**src/rtl/ifu_fetch_ctrl.sv**
```systemverilog
// Single-outstanding fetch sequencer that owns the PC. inst_valid rises one cycle after the memory
// response and holds until decode accepts it; redirects squash any fetch already in flight.
module ifu_fetch_ctrl #(
  parameter logic [31:0] RESET_PC = 32'h8000_0000,
  parameter int unsigned CNT_W    = 32
) (
  input  logic             clk,
  input  logic             rst,
  output logic             imem_req_valid,
  input  logic             imem_req_ready,
  output logic [31:0]      imem_req_addr,
  input  logic             imem_rsp_valid,
  input  logic [31:0]      imem_rsp_data,
  output logic             inst_valid,
  input  logic             inst_ready,
  output logic [31:0]      inst,
  output logic [31:0]      inst_pc,
  output logic [31:0]      inst_pc4,
  input  logic             redirect_valid,
  input  logic [31:0]      redirect_pc,
  input  logic             halt,
  output logic             halted,
  output logic             err_misalign,
  output logic [31:0]      err_pc,
  output logic [CNT_W-1:0] fetch_count
);

  typedef enum logic [1:0] {S_REQ, S_WAIT, S_HOLD, S_HALT} state_e;

  state_e           state_q, state_d;
  logic [31:0]      pc_q, pc_d;
  logic             drop_q, drop_d;
  logic             hpend_q, hpend_d;
  logic [31:0]      inst_q, inst_d;
  logic [31:0]      inst_pc_q, inst_pc_d;
  logic [CNT_W-1:0] cnt_q, cnt_d;
  logic             err_q, err_d;
  logic [31:0]      err_pc_q, err_pc_d;

  logic halt_req, req_fire, inst_fire, redir_mis, redir_ok;

  assign halt_req  = halt | hpend_q;
  assign redir_mis = redirect_valid && (redirect_pc[1:0] != 2'b00);
  assign redir_ok  = redirect_valid && (redirect_pc[1:0] == 2'b00);

  // A pending halt withholds the request so no response can arrive after HALT is entered.
  assign imem_req_valid = !rst && (state_q == S_REQ) && !halt_req;
  assign imem_req_addr  = pc_q;
  assign inst_valid     = !rst && (state_q == S_HOLD);
  assign halted         = !rst && (state_q == S_HALT);
  assign inst           = inst_q;
  assign inst_pc        = inst_pc_q;
  assign inst_pc4       = inst_pc_q + 32'd4;
  assign err_misalign   = err_q;
  assign err_pc         = err_pc_q;
  assign fetch_count    = cnt_q;

  assign req_fire  = imem_req_valid && imem_req_ready;
  assign inst_fire = inst_valid && inst_ready;

  always_comb begin
    state_d   = state_q;
    pc_d      = pc_q;
    drop_d    = drop_q;
    hpend_d   = hpend_q;
    inst_d    = inst_q;
    inst_pc_d = inst_pc_q;
    cnt_d     = cnt_q;
    err_d     = err_q;
    err_pc_d  = err_pc_q;

    if (inst_fire) cnt_d = cnt_q + CNT_W'(1);

    if (state_q != S_HALT) begin
      if (halt) hpend_d = 1'b1;
      if (redir_mis) begin
        err_d    = 1'b1;
        err_pc_d = redirect_pc;
        state_d  = S_HALT;
      end else if (redir_ok) begin
        pc_d = redirect_pc;
        unique case (state_q)
          S_REQ: begin
            if (req_fire) begin
              state_d = S_WAIT;
              drop_d  = 1'b1;
            end
          end
          S_WAIT: begin
            if (imem_rsp_valid) begin
              state_d = S_REQ;
              drop_d  = 1'b0;
            end else begin
              drop_d = 1'b1;
            end
          end
          S_HOLD:  state_d = S_REQ;
          default: state_d = state_q;
        endcase
      end else begin
        unique case (state_q)
          S_REQ: begin
            if (halt_req)            state_d = S_HALT;
            else if (imem_req_ready) state_d = S_WAIT;
          end
          S_WAIT: begin
            if (imem_rsp_valid) begin
              if (drop_q || halt_req) begin
                drop_d  = 1'b0;
                state_d = halt_req ? S_HALT : S_REQ;
              end else begin
                inst_d    = imem_rsp_data;
                inst_pc_d = pc_q;
                state_d   = S_HOLD;
              end
            end
          end
          S_HOLD: begin
            if (inst_ready) begin
              pc_d    = pc_q + 32'd4;
              state_d = halt_req ? S_HALT : S_REQ;
            end
          end
          default: state_d = state_q;
        endcase
      end
    end
  end

  always_ff @(posedge clk) begin
    if (rst) begin
      state_q   <= S_REQ;
      pc_q      <= RESET_PC;
      drop_q    <= 1'b0;
      hpend_q   <= 1'b0;
      inst_q    <= 32'd0;
      inst_pc_q <= 32'd0;
      cnt_q     <= '0;
      err_q     <= 1'b0;
      err_pc_q  <= 32'd0;
    end else begin
      state_q   <= state_d;
      pc_q      <= pc_d;
      drop_q    <= drop_d;
      hpend_q   <= hpend_d;
      inst_q    <= inst_d;
      inst_pc_q <= inst_pc_d;
      cnt_q     <= cnt_d;
      err_q     <= err_d;
      err_pc_q  <= err_pc_d;
    end
  end

endmodule

```
**config.mk**
```make
export PLATFORM = ihp-sg13g2
export DESIGN_NAME = ifu_fetch_ctrl
export DESIGN_NICKNAME = d
export VERILOG_FILES = /design/src/rtl/ifu_fetch_ctrl.sv
export SDC_FILE = /design/constraint.sdc
export NUM_CORES = 1
export LEC_CHECK = 0
export BUFFER_PORTS_ARGS = -buffer_cell sg13g2_buf_2
export CORE_MARGIN = 24
export CORE_UTILIZATION = 35
export DETAILED_ROUTE_END_ITERATION = 8
export SETUP_SLACK_MARGIN = 0.1
export SYNTH_ARGS = -nofsm -noshare
export SYNTH_HDL_FRONTEND = slang
export SYNTH_SLANG_ARGS = --single-unit
```
**constraint.sdc**
```tcl
create_clock -name clk -period 3 [get_ports clk]
set_clock_uncertainty 0.05 [all_clocks]
set_input_delay 0.3 -clock clk [delete_from_list [all_inputs] [get_ports clk]]
set_output_delay 0.3 -clock clk [all_outputs]
set_load 0.01 [all_outputs]
```
==> impl_metrics.tcl, run 1 <==
set metrics [dict create \
    outcome "finished with violations" \
    violations "fanout limit" \
    tns_ns 0 \
    portBuffers 260 \
    synth_xor_area_share_pct 4.22 \
    cts_tree "built" \
    ctsHtreeMaxLevel 5 \
    ys.flop_type "dfrbpq_1" \
    drv_fanout 1 \
    cts_max_path_buffers 3 \
    arrival_ns 1.98 \
    clk_latency_ns 0.37 \
    cts_root_buffer "buf_8" \
    grt_pass1_wl_um 62400 \
    syn_area_per_cell_um2 15.5 \
    ir_drop_mv 9.83 \
    grt_pass1_vias 8499 \
    rsz0062_at_grt "false" \
    area_delta_synth_final_pct 30.8 \
    critPathCaptureType "output port" \
    finalCritPeriodShare_pct 77.6 \
    synth-simple-area-share_pct 25.7 \
    slew_headroom_pct 76.6 \
    vias_per_cell 5.67 \
    rows 55 \
    drtIter0Drc 455 \
    coreArea_mm2 0.0441 \
    cts_hold_buf 0 \
    pwr_density_cell_mw_per_mm2 270 \
    via_count 8444 \
    crit_path_start "inst_pc[3]" \
    rrSetupSlack_ns 1.01 \
    numCtsBuffers 49 \
    synth-seq-cells 161 \
    drt-wirelength-per-cell_um 28.3 \
    die_area_mm2 0.0679 \
    ant_nets 0 \
    numClockSinks 161 \
    dp_hpwl_um 34800 \
    slew_viol_final 0 \
    cp-start-kind "register" \
    grt_busiest_layer "Metal2" \
    r2r_end "fetch_count[25]" \
    hold_class "in2reg" \
    drive_above_1_share_pct 21.5 \
    synth_area_mm2 0.0158 \
    ys_top_cells_by_area "dfrbpq_1 50%, nand2_1 11%, a21oi_1 8.0%, o21ai_1 3.0%, buf_1 2.9%" \
    critical_path_class "reg2out" \
    ys_top_cells_by_count "229 x nand2_1, 161 x dfrbpq_1, 140 x a21oi_1" \
    metal2_usage_pct 20.2 \
    use_metal4_pct 0 \
    path_delay_family "simple AND/OR/NAND/NOR gates" \
    clk_pin_slew_ns 0.03 \
    dr.pass1.iters 5 \
    fin_nets 1562 \
    maxCapViolations 0 \
    crit_buf_inv 1 \
    finalWeightedCongestion 0.563 \
    synth_comb_area_leader "simple AND/OR/NAND/NOR gates" \
    max_stage_delay_ns 0.42 \
    n_antenna_cell 0 \
    hold_viol 0 \
    worst_pin_slew_ns 0.586 \
    crit_end "inst_pc4[21]" \
    synth_cell_types 34 \
    ioPinCount 267 \
    synth_most_common_cell "nand2_1" \
    max_freq_mhz 429 \
    tap_cells 0 \
    crit_required_ns 2.65 \
    setup_violations 0 \
    fin_area_mm2 0.0207 \
    antenna_found_initial 0 \
    r2r_start "state_q[0]" \
    die_w_um 261 \
    grt_start_max_net_pins 17 \
    crit_path_top_delay_cell "nand4_1" \
    rr_worst_depth 9 \
    wl_um 42200 \
    cts_setup_buffers 0 \
    drc 0 \
    ys_warn_count 1 \
    fin_crit_ns 2.33 \
    track_usage_pct 7.99 \
    crit_path_frequent_cell "nand4_1" \
    netlist.area_leader.share_pct 49.8 \
    crit_fanout 7 \
    die_h_um 261 \
    synth.mux.area_fraction_pct 0.573 \
    overflow 0 \
    path_depth 6 \
    use_metal3_pct 12.5 \
    path_cells "nand4_1 -> nor4_2 -> nand4_1 -> nor3_2 -> xor2_1 -> buf_2" \
    synth_compound_area_share_pct 13.2 \
    cts_resized 0 \
    p_leak_nw 1560 \
    synthCells 1023 \
    yosysSeqAreaShare_pct 49.8 \
    yosys.area.top_type "dfrbpq_1" \
    place_area_mm2 0.0192 \
    start_util_pct 35.9 \
]
worst reg2reg max path, delay by kind of cell, from the launching register on:
family                 cells  stage delay (ns)
buffers and inverters      4             0.60
flip-flops                 1             0.22
AND/OR/NAND/NOR            4             0.90
AO/OA/AOI/OAI              1             0.08
worst min path at each step:
stage	cells after the start	startpoint	endpoint
5_1_grt	3	imem_rsp_data[2]	inst[2]
2_1_floorplan	2	hpend_q	hpend_q
6_report	3	imem_rsp_data[23]	inst[23]
3_3_place_gp	2	inst[27]	inst[27]
3_5_place_dp	2	err_misalign	err_misalign
4_1_cts	3	imem_rsp_data[2]	inst[2]
placed cells by master (no fill, tap or decap):
master and instances:
nor3_1 18, dfrbpq_1 161, and3_1 8, xnor2_1 27, buf_8 34, a22oi_1 5, inv_1 24, mux2_1 5
nand4_1 32, tielo 6, or3_1 15, nor3_2 3, or4_1 4, and4_1 13, nand2_1 229, a21oi_1 140
and2_1 27, nor4_2 3, buf_1 90, a21o_1 8, nor2b_1 5, nor2_1 47, nor2_2 2, nand3_1 32
nor4_1 11, xor2_1 19, o21ai_1 53, tiehi 161, nand2b_1 8, a221oi_1 13, or2_1 5, nand3b_1 4
buf_2 262, buf_16 16
final cells by class:
cell class                 count  area [µm²]
clock buffer                  49        1500
clock inverter                 1        5.44
fill                        2666       23400
inverter                      23         125
multi-input combinational    736        6910
sequential                   161        7890
tie                          167        1210
timing repair buffer         353        3050
cells by family after synthesis:
family          Yosys count
simple gates            466
compound gates          219
flops                   161
buf+inv                 124
mux                       5
xor+xnor                 46
other cells               2
per-stage QoR:
| step | power (mW) | cells | util (%) | hold slack [ns] | setup slack [ns] |
|---|---|---|---|---|---|
| after detailed placement | 3.32 | 1440 | 43.5 | 0.233 | 0.879 |
| after floorplan | 3.18 | 1188 | - | 0.232 | 1.43 |
| after global placement | 3.31 | 1440 | 43.5 | 0.232 | 0.978 |
| after CTS | 5.63 | 1490 | 46.9 | 0.0288 | 0.607 |
| final | 5.59 | 1490 | 46.9 | 0.0554 | 0.671 |
| after global routing | 5.77 | 1490 | 46.9 | 0.0218 | 0.411 |
flip-flops by register name, summed over array words and instances, names as in the netlist:
name	flops
drop_q	1
err_pc	32
hpend_q	1
imem_req_addr	30
err_misalign	1
inst	32
state_q	2
inst_pc	30
fetch_count	32
metal layers:
| layer | vias to the layer above | wire length (µm) |
|---|---|---|
| Metal5 | - | 38 |
| Metal4 | 2 | 1220 |
| Metal3 | 186 | 18500 |
| Metal2 | 3882 | 22500 |
| Metal1 | 4374 | - |
power by group:
part | total [mW] | internal [mW] | switching (mW)
Combinational | 0.290 | 0.103 | 0.186
Clock | 2.30 | 1.58 | 0.714
Sequential | 3.00 | 2.97 | 0.0319
(Power assumes the default switching activity.)
==> inputs of run 2 (changes only) <==
Clock period 3 ns to 2.4 ns, I/O delays scaled along.
==> run 2 against run 1 <==
Compared with the run above:
- register-to-register slack got worse by 0.49 ns
- wire length increased by 1.1%
- setup slack worse by 0.36 ns
- final area grew 3.5%
- cell count up 3.3%
- count of clock-buffer cells in the layout is the same
- non-clock buffer count is 49 higher
- the flow still finishes with violations (fanout limit)
- flip-flop and latch count stayed put
==> impl_metrics.tcl, run 2 (synthesis results as in run 1) <==
set metrics [dict create \
    area_delta_synth_final_pct 35.5 \
    via_count 8667 \
    slew_viol_final 0 \
    finalWeightedCongestion 0.566 \
    cts_root_buffer "buf_8" \
    maxCapViolations 0 \
    cp-start-kind "register" \
    ir_drop_mv 14.3 \
    outcome "finished with violations" \
    critPathCaptureType "output port" \
    n_antenna_cell 0 \
    clk_latency_ns 0.37 \
    crit_fanout 7 \
    die_w_um 261 \
    ant_nets 0 \
    portBuffers 260 \
    max_freq_mhz 480 \
    drt-wirelength-per-cell_um 27.7 \
    antenna_found_initial 0 \
    ctsHtreeMaxLevel 5 \
    dr.pass1.iters 5 \
    finalCritPeriodShare_pct 86.9 \
    rows 55 \
    setup_violations 0 \
    wl_um 42700 \
    cts_max_path_buffers 3 \
    ioPinCount 267 \
    tns_ns 0 \
    start_util_pct 35.9 \
    vias_per_cell 5.63 \
    clk_pin_slew_ns 0.03 \
    numCtsBuffers 49 \
    hold_viol 0 \
    critical_path_class "reg2out" \
    die_area_mm2 0.0679 \
    dp_hpwl_um 33700 \
    arrival_ns 1.80 \
    final_common_cell "buf_2" \
    crit_required_ns 2.11 \
    drc 0 \
    rsz0062_at_grt "false" \
    numClockSinks 161 \
    p_leak_nw 1530 \
    die_h_um 261 \
    hold_class "in2reg" \
    grt_start_max_net_pins 17 \
    overflow 0 \
    pwr_density_cell_mw_per_mm2 329 \
    track_usage_pct 8.13 \
    grt_pass1_vias 8793 \
    fin_crit_ns 2.09 \
    drtIter0Drc 508 \
    drive_above_1_share_pct 20.9 \
    grt_pass1_wl_um 64000 \
    worst_pin_slew_ns 0.597 \
    coreArea_mm2 0.0441 \
    tap_cells 0 \
    p_total_mw 7.05 \
    drv_fanout 1 \
    fin_nets 1611 \
    final_cell_mix "264 x buf_2, 229 x nand2_1, 161 x dfrbpq_1, 161 x tiehi, 140 x a21oi_1" \
    cts_tree "built" \
    violations "fanout limit" \
    slew_headroom_pct 76.2 \
]
==> run 2: cell count changes in the layout (fill, tap and decap cells not counted) <==
cell           change
buf_1              +5
buf_2              +2
buf_8              -1
dlygate4sd3_1     +43
==> run 2: layout make-up <==
| type | instances | area (µm²) |
|---|---|---|
| multi-input cells | 736 | 6910 |
| flip-flops and latches | 161 | 7890 |
| clock buffers | 49 | 1500 |
| tie cells | 167 | 1210 |
| inverters | 23 | 125 |
| fillers | 2636 | 22700 |
| repair buffers | 402 | 3790 |
| clock inverters | 1 | 5.44 |
==> run 2: timing repair <==
action	in CTS	in global routing
hold buffers	42	1
pin swaps	1	1
gates resized for setup	0	0
setup buffers	3	2
setup endpoints to repair	1	5
endpoints found under the hold margin	43	1
==> run 2: report_power, final <==
part | switching, mW | internal (mW) | total, mW
registers | 0.0379 | 3.72 | 3.75
logic | 0.241 | 0.167 | 0.408
clock network | 0.908 | 1.98 | 2.89
==> run 2: per-stage QoR <==
step | cells | hold slack [ns] | area [µm²] | utilization (%) | worst slack (ns)
2_1_floorplan | 1188 | 0.232 | 17000 | - | 0.891
3_3_place_gp | 1441 | 0.233 | 19200 | 43.5 | 0.499
3_5_place_dp | 1441 | 0.237 | 19200 | 43.5 | 0.476
4_1_cts | 1536 | 0.000626 | 21400 | 48.5 | 0.152
5_1_grt | 1539 | 0.00157 | 21400 | 48.6 | 0.156
6_report | 1539 | 0.0159 | 21400 | 48.6 | 0.315
==> run 2: path summary, 6_finish.rpt <==
| path | end | slack, ns | cells past startpoint | start |
|---|---|---|---|---|
| worst max-delay path | inst_pc4[26] | 0.31 | 7 | inst_pc[17] |
| worst min-delay path | err_pc[9] | 0.02 | 3 | redirect_pc[9] |
| worst max register to register | inst[12] | 0.52 | 8 | state_q[1] |
| worst min register to register | err_misalign | 0.24 | 2 | err_misalign |
==> run 2: layer usage <==
layer   vias up  track usage [%]  wire [µm]
Metal4        0            0.417       1570
Metal3      195             12.8      18500
Metal1     4466                -          -
Metal2     4006             20.1      22600
Metal5        -                0          0
==> run 2: worst max-delay path, cell delays in order, from the launching register on <==
cell      delay (ns)
dfrbpq_1        0.24
nand3_1         0.23
nor4_1          0.23
and2_1          0.18
buf_1           0.16
nand4_1         0.16
xnor2_1         0.13
buf_2           0.09
